### config.mk
export PLATFORM = asap7
export DESIGN_NAME = tone_arbiter
export DESIGN_NICKNAME = d
export VERILOG_FILES = /design/src/rtl/tone_arbiter.sv
export SDC_FILE = /design/constraint.sdc
export NUM_CORES = 1
export LEC_CHECK = 0
export BUFFER_PORTS_ARGS = -buffer_cell BUFx4_ASAP7_75t_R
export CAP_MARGIN = 40
export CORE_ASPECT_RATIO = 1.2
export CORE_MARGIN = 1
export CORE_UTILIZATION = 50
export CORNER = BC
export CTS_CLUSTER_DIAMETER = 15
export DETAILED_ROUTE_END_ITERATION = 8
export PLACE_DENSITY = 0.8
export SYNTH_ARGS = -nofsm -noshare
export SYNTH_HDL_FRONTEND = slang
export SYNTH_SLANG_ARGS = --single-unit
### constraint.sdc
# times in ps, capacitances in fF
create_clock -name clk -period 340 [get_ports clk]
set_clock_uncertainty 15 [all_clocks]
set_input_delay 68 -clock clk [delete_from_list [all_inputs] [get_ports clk]]
set_output_delay 68 -clock clk [all_outputs]
set_load 1 [all_outputs]
### src/rtl/tone_arbiter.sv
// rtl/tone_arbiter.sv - fixed-priority tone source arbiter with minimum hold and silence gap
module tone_arbiter #(
  parameter int MIN_HOLD = 400000,
  parameter int GAP      = 40000,
  parameter int CNT_W    = 22
) (
  input  logic       clk,
  input  logic       rst,
  input  logic [2:0] req,
  input  logic [2:0] mode0,
  input  logic [2:0] mode1,
  input  logic [2:0] mode2,
  input  logic [1:0] hl0,
  input  logic [1:0] hl1,
  input  logic [1:0] hl2,
  input  logic       mute,
  output logic [2:0] mode,
  output logic [1:0] HL,
  output logic [2:0] gnt,
  output logic       busy
);

  typedef enum logic [1:0] {S_IDLE, S_OWN, S_GAP} state_t;

  localparam logic [CNT_W-1:0] HOLD_INIT = CNT_W'(MIN_HOLD - 1);
  localparam logic [CNT_W-1:0] GAP_INIT  = CNT_W'(GAP - 1);
  localparam logic [CNT_W-1:0] CNT_ONE   = CNT_W'(1);
  localparam logic [CNT_W-1:0] CNT_ZERO  = '0;

  // Silent output is note 0 at normal octave.
  localparam logic [2:0] MODE_SILENT = 3'd0;
  localparam logic [1:0] HL_SILENT   = 2'd1;

  state_t           state, state_nx;
  logic [CNT_W-1:0] hold_cnt, hold_nx;
  logic [CNT_W-1:0] gap_cnt, gap_nx;
  logic [2:0]       gnt_nx;
  logic [2:0]       mode_nx;
  logic [1:0]       hl_nx;
  logic             busy_nx;

  logic [2:0]       win;
  logic [2:0]       win_mode, own_mode;
  logic [1:0]       win_hl, own_hl;
  logic             own_req, hi_req;

  // Lowest asserted index wins a fresh arbitration.
  always_comb begin
    win = 3'b000;
    if (req[0])      win = 3'b001;
    else if (req[1]) win = 3'b010;
    else if (req[2]) win = 3'b100;
  end

  // Steer the selected requester's note/octave for both a new winner and the current owner.
  always_comb begin
    win_mode = MODE_SILENT;
    win_hl   = HL_SILENT;
    own_mode = MODE_SILENT;
    own_hl   = HL_SILENT;
    case (win)
      3'b001:  begin win_mode = mode0; win_hl = hl0; end
      3'b010:  begin win_mode = mode1; win_hl = hl1; end
      3'b100:  begin win_mode = mode2; win_hl = hl2; end
      default: ;
    endcase
    case (gnt)
      3'b001:  begin own_mode = mode0; own_hl = hl0; end
      3'b010:  begin own_mode = mode1; own_hl = hl1; end
      3'b100:  begin own_mode = mode2; own_hl = hl2; end
      default: ;
    endcase
  end

  // Owner still requesting, and any strictly higher-priority requester (indices below the owner bit).
  assign own_req = |(req & gnt);
  assign hi_req  = |(req & (gnt - 3'd1));

  // Next-state, counter and output computation; mute only touches mode/HL.
  always_comb begin
    state_nx = state;
    hold_nx  = hold_cnt;
    gap_nx   = gap_cnt;
    gnt_nx   = gnt;
    mode_nx  = MODE_SILENT;
    hl_nx    = HL_SILENT;
    case (state)
      S_IDLE: begin
        gnt_nx = 3'b000;
        if (|req) begin
          state_nx = S_OWN;
          gnt_nx   = win;
          hold_nx  = HOLD_INIT;
          if (!mute) begin
            mode_nx = win_mode;
            hl_nx   = win_hl;
          end
        end
      end
      S_OWN: begin
        if (!own_req || (hi_req && hold_cnt == CNT_ZERO)) begin
          state_nx = S_GAP;
          gnt_nx   = 3'b000;
          gap_nx   = GAP_INIT;
        end else begin
          if (hold_cnt != CNT_ZERO) hold_nx = hold_cnt - CNT_ONE;
          if (!mute) begin
            mode_nx = own_mode;
            hl_nx   = own_hl;
          end
        end
      end
      S_GAP: begin
        gnt_nx = 3'b000;
        if (gap_cnt == CNT_ZERO) begin
          if (|req) begin
            state_nx = S_OWN;
            gnt_nx   = win;
            hold_nx  = HOLD_INIT;
            if (!mute) begin
              mode_nx = win_mode;
              hl_nx   = win_hl;
            end
          end else begin
            state_nx = S_IDLE;
          end
        end else begin
          gap_nx = gap_cnt - CNT_ONE;
        end
      end
      default: begin
        state_nx = S_IDLE;
        gnt_nx   = 3'b000;
      end
    endcase
    busy_nx = (state_nx != S_IDLE);
  end

  // State, counters and registered tone outputs.
  always_ff @(posedge clk) begin
    if (rst) begin
      state    <= S_IDLE;
      hold_cnt <= CNT_ZERO;
      gap_cnt  <= CNT_ZERO;
      gnt      <= 3'b000;
      mode     <= MODE_SILENT;
      HL       <= HL_SILENT;
      busy     <= 1'b0;
    end else begin
      state    <= state_nx;
      hold_cnt <= hold_nx;
      gap_cnt  <= gap_nx;
      gnt      <= gnt_nx;
      mode     <= mode_nx;
      HL       <= hl_nx;
      busy     <= busy_nx;
    end
  end

endmodule

==> results of run 1 <==
==> cells in the mapped netlist (2+ instances only) <==
| cell type | count | area share (%) |
|---|---|---|
| OA211x2 | 14 | 3.3 |
| BUFx3 | 3 | 0.53 |
| OAI21x1 | 5 | 1.2 |
| INVx1 | 38 | 3.4 |
| AND4x1 | 17 | 3.5 |
| AO21x1 | 28 | 5.0 |
| AND2x2 | 33 | 5.9 |
| BUFx6f | 5 | 1.5 |
| NAND2x1 | 17 | 3.0 |
| NOR2x1 | 13 | 2.3 |
| XNOR2x2 | 2 | 0.65 |
| OR4x1 | 4 | 0.83 |
| NAND3x1 | 2 | 0.65 |
| AO22x1 | 11 | 2.9 |
| AO221x1 | 4 | 1.2 |
| AOI221x1 | 7 | 2.9 |
| AND3x1 | 24 | 4.3 |
| BUFx2 | 13 | 1.9 |
| OR2x2 | 5 | 0.89 |
| AND5x1 | 6 | 1.4 |
| DFFHQNx1 | 55 | 33 |
| OR3x1 | 13 | 2.3 |
| OA21x2 | 17 | 3.5 |
| AO32x1 | 10 | 2.4 |
| AOI211x1 | 12 | 4.3 |
| OA31x2 | 2 | 0.89 |
| AOI21x1 | 20 | 4.7 |
==> cell usage in the layout (no fill, tap or decap) <==
cell type	n
OA21x2	17
AO21x1	28
DFFHQNx1	55
OA31x2	2
AOI221x1	7
OR3x1	13
INVx2	1
AO221x1	4
NAND2x1	17
OAI21x1	5
AO32x1	10
OA211x2	14
AO22x1	11
BUFx2	6
AND5x1	6
AND4x1	17
BUFx4	29
OR2x2	5
AOI22x1	1
AND2x2	33
INVx1	38
AOI211x1	12
BUFx6f	1
AND3x1	24
AOI21x1	20
XOR2x2	1
OR4x1	4
NOR2x1	13
AND2x4	1
NAND3x1	2
OA222x2	1
NAND2x2	1
NOR2x2	1
BUFx3	6
XNOR2x2	2
==> flip-flops by register name, summed over array words and instances, names as in the netlist <==
name and flops:
HL 2, gap_cnt 22, hold_cnt 22, mode 3, busy 1, state 2
gnt 3
==> cell type report <==
class | instances | area [µm²] | share of cell area (%)
flip-flops and latches | 55 | 16.04 | 29.93
clock buffers | 6 | 0.4374 | 0.8163
repair buffers | 36 | 3.630 | 6.776
multi-input cells | 272 | 29.48 | 55.02
well taps | 78 | 2.274 | 4.245
inverters | 39 | 1.720 | 3.211
==> metrics by stage <==
step / hold slack [ps] / setup slack [ps] / area [µm²] / util, % / instances
2_1_floorplan: 20.17 / 80.41 / 49.30 / - / 388
3_3_place_gp: 21.53 / 50.72 / 53.00 / 55.81 / 479
3_5_place_dp: 23.12 / 45.52 / 53.14 / 55.96 / 480
4_1_cts: 24.89 / 53.02 / 53.58 / 56.43 / 486
5_1_grt: 27.66 / 40.81 / 53.58 / 56.43 / 486
6_report: 24.30 / 50.43 / 53.58 / 56.43 / 486
==> cells by family (layout without fill, tap and decap cells) <==
kind of cell,Yosys count,after routing,share of synthesized area (%)
buffers and inverters,61,81,7.660
xor gates and xnor gates,3,3,0.9760
and+or+nand+nor,137,137,25.94
DFF,55,55,32.53
AOI/OAI and AO/OA,132,132,32.89
==> power breakdown <==
group / internal, mW / switching, mW / total [mW] / leakage (nW)
Combinational: 0.189 / 0.202 / 0.390 / 22.2
Clock: 0.0239 / 0.0742 / 0.0982 / 0.261
Sequential: 0.301 / 0.0483 / 0.349 / 8.88
Total: 0.513 / 0.324 / 0.837 / 31.4
==> metal layers <==
layer / part of all wire [%] / wire (µm) / GRT usage [%]
M2: 35 / 324 / 16.66
M3: 54 / 500 / 18.00
M4: 6.6 / 61 / 1.328
M5: 3.9 / 36 / 2.544
M6: 0 / 0 / 0
M7: 0 / 0 / 0
==> worst min-delay path by stage <==
stage                                to  slack (ps)
3_5_place_dp   gap_cnt[21]$_SDFFE_PP0P_          23
6_report       gap_cnt[21]$_SDFFE_PP0P_          24
2_1_floorplan  gap_cnt[21]$_SDFFE_PP0P_          20
3_3_place_gp   gap_cnt[21]$_SDFFE_PP0P_          22
4_1_cts        gap_cnt[21]$_SDFFE_PP0P_          25
5_1_grt        gap_cnt[21]$_SDFFE_PP0P_          28
==> results.md, run 1 <==
- Area grow syn2layout: 8.696%
- DRC violation count after routing: 0
- Worst setup path endpoint: hold_cnt[4]$_SDFFE_PP0P_
- Bufs and invs on worst path: 1
- Routed WL per cell: 1.897 µm
- Num CTS Buffers: 5
- Share of layout cells above drive strength 1: 29.66%
- Worst setup path startpoint: gap_cnt[11]$_SDFFE_PP0P_
- CTS tree: done
- Rows: 39
- Iteration-0 DRC Markers: 119
- Vias per cell: 7.496
- Maxcap violations: 0
- Die width: 11.06 µm
- Syn_nets: 409
- Fin crit period: ~290 ps
- Slowest-stage cell, CP: AO22x1
- Largest fanout on the critical path: 16
- Initial Util: 51.91%
- First-pass GRT wire length: about 1500 µm
- Worst slew pin tran: approximately 100 ps
- Final Hold Vio Count: 0
- N_diodes: 0
- Total GRT Usage: 7.999%
- Delay-heaviest family, CP: compound AO/OA/AOI/OAI gates
- Drt first pass iters: 4
- Setup Fix Bufs, Post-CTS: 0
- Lkg Pwr: roughly 31 nW
- Register area share after synthesis: around 33%
- RR Endpoint: hold_cnt[4]$_SDFFE_PP0P_
- Vias in the first global route: 3463
- IO Count: 30
- Clock transition at path regs: 34 ps
- Clock sinks: 55
- Fmax: 3453 MHz
- Largest net degree at the start of global routing: 34
- RSZ-0062 raised after global routing: no
- Type of the worst setup path: flop to flop
- Core area: 94.96 µm²
- PwrDens: 15630 nW/µm²
- R2R Path Start: gap_cnt[11]$_SDFFE_PP0P_
- Endpoints failing setup: 0
- H-Tree Depth: 2
- Worst-skew pair later-pin latency: 45 ps
- Routed wire length: 922 µm
- WHS Path Cells: 1
- Status: finished, final reports clean
- Hold Crit Start: gap_cnt[21]$_SDFFE_PP0P_
- Post-synth top flop: DFFHQNx1
- Final period util: a little under nine tenths
- Critical Path, Cell by Cell: AND4x1, AND3x1, AO21x1, AO22x1, BUFx3, OAI21x1, AOI211x1
- Critical path depth in cells: 7
- Cell variety after synth: 35
- Setup_tns: 0 ps
- Global route total overflow: 0
- Antenna Violating Nets Remaining: 0
- Synth Area per Inst: 0.1270 µm²
- Slowest stage delay, CP: just under 60 ps
- Flop2flop setup slack: between 50 and 60 ps
- Slew Limit Fails: 0
- Post-CTS Hold Fix Bufs: 0
- Syn. warnings: 1
- Die height: 12.88 µm
- Post-DP HPWL: roughly 670 µm
- Asr flop ratio synth: 0%
- Total power: 0.8374 mW
- Routability cong.: roughly 0.55
- Worst Hold Class: flop to flop
- Setup crit end kind: flop
- Clk buf depth: 2
- Synthesized area: just under 50 µm²
- Nets: 430
- Crit path required time: 356 ps
- Vias: 3643
- Post_cts resized: 0
- R2R depth: 7
- Peak supply drop: about 4.8 mV
- Post-Synthesis Cells: 388
- Synthesis-stage register bit count: 55
- Fillers: 461
- CP startpoint kind: flop
- IO buf count: 29
- Worst path arrival time: 306 ps
- Full die area: 142.5 µm²
- Slew headroom: 68.76%
- Root Buffer: BUFx2
(Power assumes the default switching activity.)
==> inputs of run 2 (changes only) <==
ABC_CLOCK_PERIOD_IN_PS = 340   (was unset)
CTS_BUF_LIST = BUFx4_ASAP7_75t_R   (was unset)
SLEW_MARGIN = 10   (was unset)
==> results.md, run 2 (synthesis results as in run 1) <==
- Lkg Pwr: 31.57 nW (was 31.38 nW)
- Share of layout cells above drive strength 1: 29.66% (unchanged)
- Drt first pass iters: 4 (unchanged)
- Worst Hold Class: flop to flop (unchanged)
- Die width: 11.06 µm (unchanged)
- Crit path required time: 357 ps (was 356 ps)
- Total power: 0.8561 mW (was 0.8374 mW)
- Core area: 94.96 µm² (unchanged)
- First-pass GRT wire length: 1527 µm (unchanged)
- CP startpoint kind: flop (unchanged)
- Vias: 3685 (was 3643)
- Worst-skew pair later-pin latency: 45 ps (about the same)
- M3 routed WL: 503 µm (was 500 µm)
- Bufs and invs on worst path: 1 (unchanged)
- Post-route setup slack: 51.21 ps (was 50.43 ps)
- Fmax: 3463 MHz (was 3453 MHz)
- Setup crit end kind: flop (unchanged)
- Fillers: 461 (unchanged)
- Post_cts resized: 0 (unchanged)
- Worst path arrival time: 306 ps (about the same)
- CTS tree: done (unchanged)
- Peak supply drop: 4.441 mV (was 4.771 mV)
- Routed wire length: 926 µm (was 922 µm)
- Initial Util: 51.91% (unchanged)
- Type of the worst setup path: flop to flop (unchanged)
- Antenna Violating Nets Remaining: 0 (unchanged)
- Clk buf depth: 2 (unchanged)
- IO Count: 30 (unchanged)
- Vias per cell: 7.582 (was 7.496)
- Nets: 430 (unchanged)
- Num CTS Buffers: 5 (unchanged)
- Largest regs: gap_cnt: 22 flops, hold_cnt: 22 flops (unchanged)
- Top sig layer: M5 (unchanged)
- Final period util: 84.94% (was 85.17%)
- Final Hold Vio Count: 0 (unchanged)
- Vias in the first global route: 3467 (was 3463)
- Delay-heaviest family, CP: compound AO/OA/AOI/OAI gates (unchanged)
- Cell area after layout: 53.76 µm² (was 53.58 µm²)
- Commonest non-fill, non-tap cell in the layout: DFFHQNx1 (unchanged)
- Endpoints failing setup: 0 (unchanged)
- Area grow syn2layout: 9.051% (was 8.696%)
- Fin crit period: 288.8 ps (was 289.6 ps)
- Routed wl M4: 56 µm (was 61 µm)
- Setup_tns: 0 ps (unchanged)
- Slew headroom: 68.70% (was 68.76%)
- Slowest-stage cell, CP: AO22x1 (unchanged)
- Slowest stage delay, CP: 58 ps (about the same)
- Setup Fix Bufs, Post-CTS: 0 (unchanged)
- Clock sinks: 55 (unchanged)
- Pre-CTS setup slack: 45.52 ps (unchanged)
- Largest fanout on the critical path: 16 (unchanged)
- Clock transition at path regs: 21 ps (was 34 ps)
- Routed WL per cell: 1.905 µm (was 1.897 µm)
- Commonest cells after routing, fill and taps aside: DFFHQNx1, INVx1, BUFx4 (was DFFHQNx1, INVx1, AND2x2)
- Root Buffer: BUFx4 (was BUFx2)
- M2 Routed Length: 330 µm (was 324 µm)
- Routability cong.: 0.5511 (unchanged)
- Critical Path, Cell by Cell: AND4x1, AND3x1, AO21x1, AO22x1, BUFx3, OAI21x1, AOI211x1 (unchanged)
- Post-CTS Hold Fix Bufs: 0 (unchanged)
- Iteration-0 DRC Markers: 100 (was 119)
- Post-Place Cell Area: 53.14 µm² (unchanged)
- H-Tree Depth: 2 (unchanged)
- Die height: 12.88 µm (unchanged)
- N_diodes: 0 (unchanged)
- DRC violation count after routing: 0 (unchanged)
- Worst slew pin tran: 100.2 ps (was 99.98 ps)
- Final Core Density: 56.61% (was 56.43%)
- Largest net degree at the start of global routing: 34 (unchanged)
- Total GRT Usage: 7.985% (was 7.999%)
- Post-DP HPWL: 672.2 µm (unchanged)
- Full die area: 142.5 µm² (unchanged)
- Final hold slack: 22.74 ps (was 24.30 ps)
- # placed instances: 480 (unchanged)
- Rows: 39 (unchanged)
- Maxcap violations: 0 (unchanged)
- Final non-filler cell total: 486 (unchanged)
- Status: finished, final reports clean (unchanged)
- PwrDens: 15930 nW/µm² (was 15630 nW/µm²)
- IO buf count: 29 (unchanged)
- Slew Limit Fails: 0 (unchanged)
- RSZ-0062 raised after global routing: no (unchanged)
- Global route total overflow: 0 (unchanged)
==> run 2: cell count changes in the layout (fill, tap and decap cells not counted) <==
cell,before,now
BUFx2,6,0
BUFx4,29,35
==> run 2: report_power, final <==
| group | leakage [nW] | internal (mW) | switching, mW | total [mW] |
|---|---|---|---|---|
| combinational | 22.2 | 0.189 | 0.202 | 0.391 |
| clock | 0.457 | 0.0428 | 0.0737 | 0.116 |
| sequential | 8.88 | 0.300 | 0.0485 | 0.349 |
==> run 2: worst paths after layout <==
kind / endpoint / startpoint / slack, ps / cells after the start
max: hold_cnt[4]$_SDFFE_PP0P_ / gap_cnt[11]$_SDFFE_PP0P_ / 51 / 7
min: gap_cnt[21]$_SDFFE_PP0P_ / gap_cnt[21]$_SDFFE_PP0P_ / 23 / 1
max reg2reg: hold_cnt[4]$_SDFFE_PP0P_ / gap_cnt[11]$_SDFFE_PP0P_ / 51 / 7
min reg2reg: gap_cnt[21]$_SDFFE_PP0P_ / gap_cnt[21]$_SDFFE_PP0P_ / 23 / 1
==> run 2: layer usage <==
metal	track usage, %	up-vias
M3	17.98	179
M5	2.456	0
M1	-	1458
M6	0	0
M4	1.328	35
M2	16.69	2013
M7	0	-
==> run 2: area by class of cell <==
| cell class | count | area [µm²] | area share (%) |
|---|---|---|---|
| flip-flops and latches | 55 | 16.04 | 29.83 |
| well taps | 78 | 2.274 | 4.231 |
| repair buffers | 36 | 3.630 | 6.753 |
| inverters | 39 | 1.720 | 3.200 |
| clock buffers | 6 | 0.6124 | 1.139 |
| multi-input cells | 272 | 29.48 | 54.84 |
==> inputs of run 3 (changes only) <==
ABC_AREA = 1   (was unset)
ABC_CLOCK_PERIOD_IN_PS = 240   (was 340)
PLACE_DENSITY = 0.82   (was 0.8)
clock period = 240 ps   (was 340 ps; I/O delays follow)
==> results.md, run 3 <==
- Worst path arrival time: 250 ps (was 306 ps)
- Global route total overflow: 0 (unchanged)
- Vias: 4098 (was 3685)
- Final Hold Vio Count: 0 (unchanged)
- Area grow syn2layout: 17.11% (was 9.051%)
- Syn_nets: 523 (was 409)
- IO buf count: 29 (unchanged)
- Commonest non-fill, non-tap cell in the layout: NAND2x1 (was DFFHQNx1)
- Cell area after layout: 68.35 µm² (was 53.76 µm²)
- Multi-input gate area: 38.04 µm² (was 29.48 µm²)
- Lkg Pwr: 43.30 nW (was 31.57 nW)
- Slew Limit Fails: 0 (unchanged)
- IO Count: 30 (unchanged)
- Synthesis-stage register bit count: 55 (unchanged)
- Cell variety after synth: 30 (was 35)
- Largest family of logic cells by synthesized area: simple AND/OR/NAND/NOR gates (was compound AO/OA/AOI/OAI gates)
- Delay-heaviest family, CP: simple AND/OR/NAND/NOR gates (was compound AO/OA/AOI/OAI gates)
- Initial Util: 51.15% (was 51.91%)
- Worst-skew pair later-pin latency: 45 ps (about the same)
- CTS tree: done (unchanged)
- Setup crit end kind: flop (unchanged)
- Count leader, synth: NAND2x1 (was DFFHQNx1)
- Synth Area per Inst: 0.1163 µm² (was 0.1270 µm²)
- Peak supply drop: 10.09 mV (was 4.441 mV)
- Drt first pass iters: 3 (was 4)
- Dominant cell type by area after synthesis: DFFHQNx1 (unchanged)
- Num CTS Buffers: 5 (unchanged)
- DRC violation count after routing: 0 (unchanged)
- Fmax: 4336 MHz (was 3463 MHz)
- Worst path most repeated cell: NAND2x1
- Type of the worst setup path: flop to flop (unchanged)
- Routed WL per cell: 1.504 µm (was 1.905 µm)
- Synthesized area: 58.36 µm² (was 49.30 µm²)
- Asr flop ratio synth: 0% (unchanged)
- Post-Place Cell Area: 66.70 µm² (was 53.14 µm²)
- Largest regs: gap_cnt: 22 flops, hold_cnt: 22 flops (unchanged)
- Worst Hold Class: input pin to flop (was flop to flop)
- Total power: 1.390 mW (was 0.8561 mW)
- Post-CTS Hold Fix Bufs: 0 (unchanged)
- Slew headroom: 78.12% (was 68.70%)
- Most common library cells after synthesis: NAND2x1, INVx1, NOR2x1 (was DFFHQNx1, INVx1, AND2x2)
- Post-Synthesis Cells: 502 (was 388)
- Largest net degree at the start of global routing: 26 (was 34)
- Core area: 114.1 µm² (was 94.96 µm²)
- Maxcap violations: 0 (unchanged)
- Antenna Violating Nets Remaining: 0 (unchanged)
- Share of layout cells above drive strength 1: 26.43% (was 29.66%)
- Worst slew pin tran: 70.02 ps (was 100.2 ps)
- Vias per cell: 6.200 (was 7.582)
- N_diodes: 0 (unchanged)
- Final non-filler cell total: 661 (was 486)
- H-Tree Depth: 2 (unchanged)
- Syn. warnings: 1 (unchanged)
- Bufs and invs on worst path: 1 (unchanged)
- Synth top area cells: DFFHQNx1, NAND2x1, AOI21x1 (was DFFHQNx1, AND2x2, AO21x1)
- PwrDens: 20340 nW/µm² (was 15930 nW/µm²)
- Full die area: 164.1 µm² (was 142.5 µm²)
- Post-synth top flop: DFFHQNx1 (unchanged)
- Post-DP HPWL: 805.9 µm (was 672.2 µm)
- Adder-Cell Fraction of Synth Area: 0% (unchanged)
- Simple-gate share of the synthesized area: 35.25% (was 25.94%)
- Vias in the first global route: 4175 (was 3467)
- Routed wire length: 994 µm (was 926 µm)
- M3 routed WL: 545 µm (was 503 µm)
- Fillers: 568 (was 461)
- Total GRT Usage: 7.790% (was 7.985%)
- # placed instances: 645 (was 480)
- Slowest-stage cell, CP: DFFHQNx1 (was AO22x1)
- Post-synthesis compound-gate area fraction: 26.66% (was 32.89%)
- Nets: 595 (was 430)
- Endpoints failing setup: 0 (unchanged)
- Clock transition at path regs: 24 ps (was 21 ps)
- Clock sinks: 55 (unchanged)
- Iteration-0 DRC Markers: 57 (was 100)
- Root Buffer: BUFx4 (unchanged)
- Largest fanout on the critical path: 7 (was 16)
- Rows: 43 (was 39)
- Register area: 16.05 µm² (was 16.04 µm²)
- Commonest cells after routing, fill and taps aside: NAND2x1, INVx1, NOR2x1, AOI21x1, DFFHQNx1 (was DFFHQNx1, INVx1, BUFx4)
- Slowest stage delay, CP: 46 ps (was 58 ps)
- Register area share after synthesis: 27.48% (was 32.53%)
- Crit path required time: 259 ps (was 357 ps)
- Routed wl M4: 58 µm (was 56 µm)
- Routability cong.: 0.5368 (was 0.5511)
- Xor/xnor share of the synthesized area: 2.473% (was 0.9760%)
- Final period util: 96.09% (was 84.94%)
- Critical Path, Cell by Cell: NAND2x2, NOR2x2, NAND2x2, BUFx3, NOR2x1, NAND2x1, NAND2x1, AOI21x1, NAND2x1, AOI21x1 (was AND4x1, AND3x1, AO21x1, AO22x1, BUFx3, OAI21x1, AOI211x1)
- Die height: 13.83 µm (was 12.88 µm)
- Clk buf depth: 2 (unchanged)
- Die width: 11.86 µm (was 11.06 µm)
- M2 Routed Length: 356 µm (was 330 µm)
- First-pass GRT wire length: 1728 µm (was 1527 µm)
- Setup_tns: 0 ps (unchanged)
- CP startpoint kind: flop (unchanged)
- Status: finished, final reports clean (unchanged)
- Fin crit period: 230.6 ps (was 288.8 ps)
- Post-synth top area share: 27.48% (was 32.53%)
[run 3: per-layer routing]
metal | global-route usage, % | share of wire (%)
M6 | 0 | 0
M3 | 17.52 | 55
M2 | 15.98 | 36
M4 | 1.867 | 5.8
M5 | 2.065 | 3.5
M7 | 0 | 0
[run 3: cell type report]
class / instances / area share, %
multi-input cells: 361 / 55.65
well taps: 86 / 3.669
flip-flops and latches: 55 / 23.49
repair buffers: 81 / 11.50
clock inverters: 2 / 0.2346
inverters: 70 / 4.565
clock buffers: 6 / 0.8959
[run 3: cells by family (layout without fill, tap and decap cells)]
| kind of cell | after synthesis | after routing |
|---|---|---|
| xor+xnor | 9 | 9 |
| buf+inv | 86 | 159 |
| simple gates | 212 | 212 |
| flops | 55 | 55 |
| compound gates | 140 | 140 |
[run 3: where the power goes]
| part | internal [mW] | total (mW) | switching [mW] |
|---|---|---|---|
| clock | 0.0654 | 0.180 | 0.115 |
| sequential | 0.426 | 0.468 | 0.0417 |
| combinational | 0.306 | 0.742 | 0.436 |
[run 3: per-stage QoR]
| step | util, % | setup WS, ps | hold WS, ps |
|---|---|---|---|
| 2_1_floorplan | - | -7.389 | 22.86 |
| 3_3_place_gp | 58.46 | 5.156 | 28.08 |
| 5_1_grt | 59.90 | -0.09714 | 5.135 |
| 6_report | 59.90 | 9.374 | 6.272 |
| 4_1_cts | 59.14 | 5.415 | 5.252 |
| 3_5_place_dp | 58.46 | 1.906 | 28.73 |
[run 3: path summary, 6_finish.rpt]
| check | from | to | slack [ps] | cells past startpoint |
|---|---|---|---|---|
| setup / recovery | hold_cnt[0]$_SDFFE_PP0P_ | hold_cnt[14]$_SDFFE_PP0P_ | 9 | 10 |
| hold / removal | rst | busy$_SDFF_PP0_ | 6 | 2 |
| setup reg to reg | hold_cnt[0]$_SDFFE_PP0P_ | hold_cnt[14]$_SDFFE_PP0P_ | 9 | 10 |
| hold reg to reg | hold_cnt[5]$_SDFFE_PP0P_ | hold_cnt[5]$_SDFFE_PP0P_ | 33 | 2 |
[run 3: timing repair]
action,4_1_cts,5_1_grt
setup buffers,0,8
setup endpoints to repair,0,24
endpoints found under the hold margin,0,0
resized for setup,0,1
[run 3: worst reg2reg max path, delay by kind of cell, from the launching register on]
kind | cells | stage delay [ps]
flip-flops | 1 | 46
AO/OA/AOI/OAI | 2 | 20
buffers and inverters | 1 | 23
AND/OR/NAND/NOR | 7 | 115
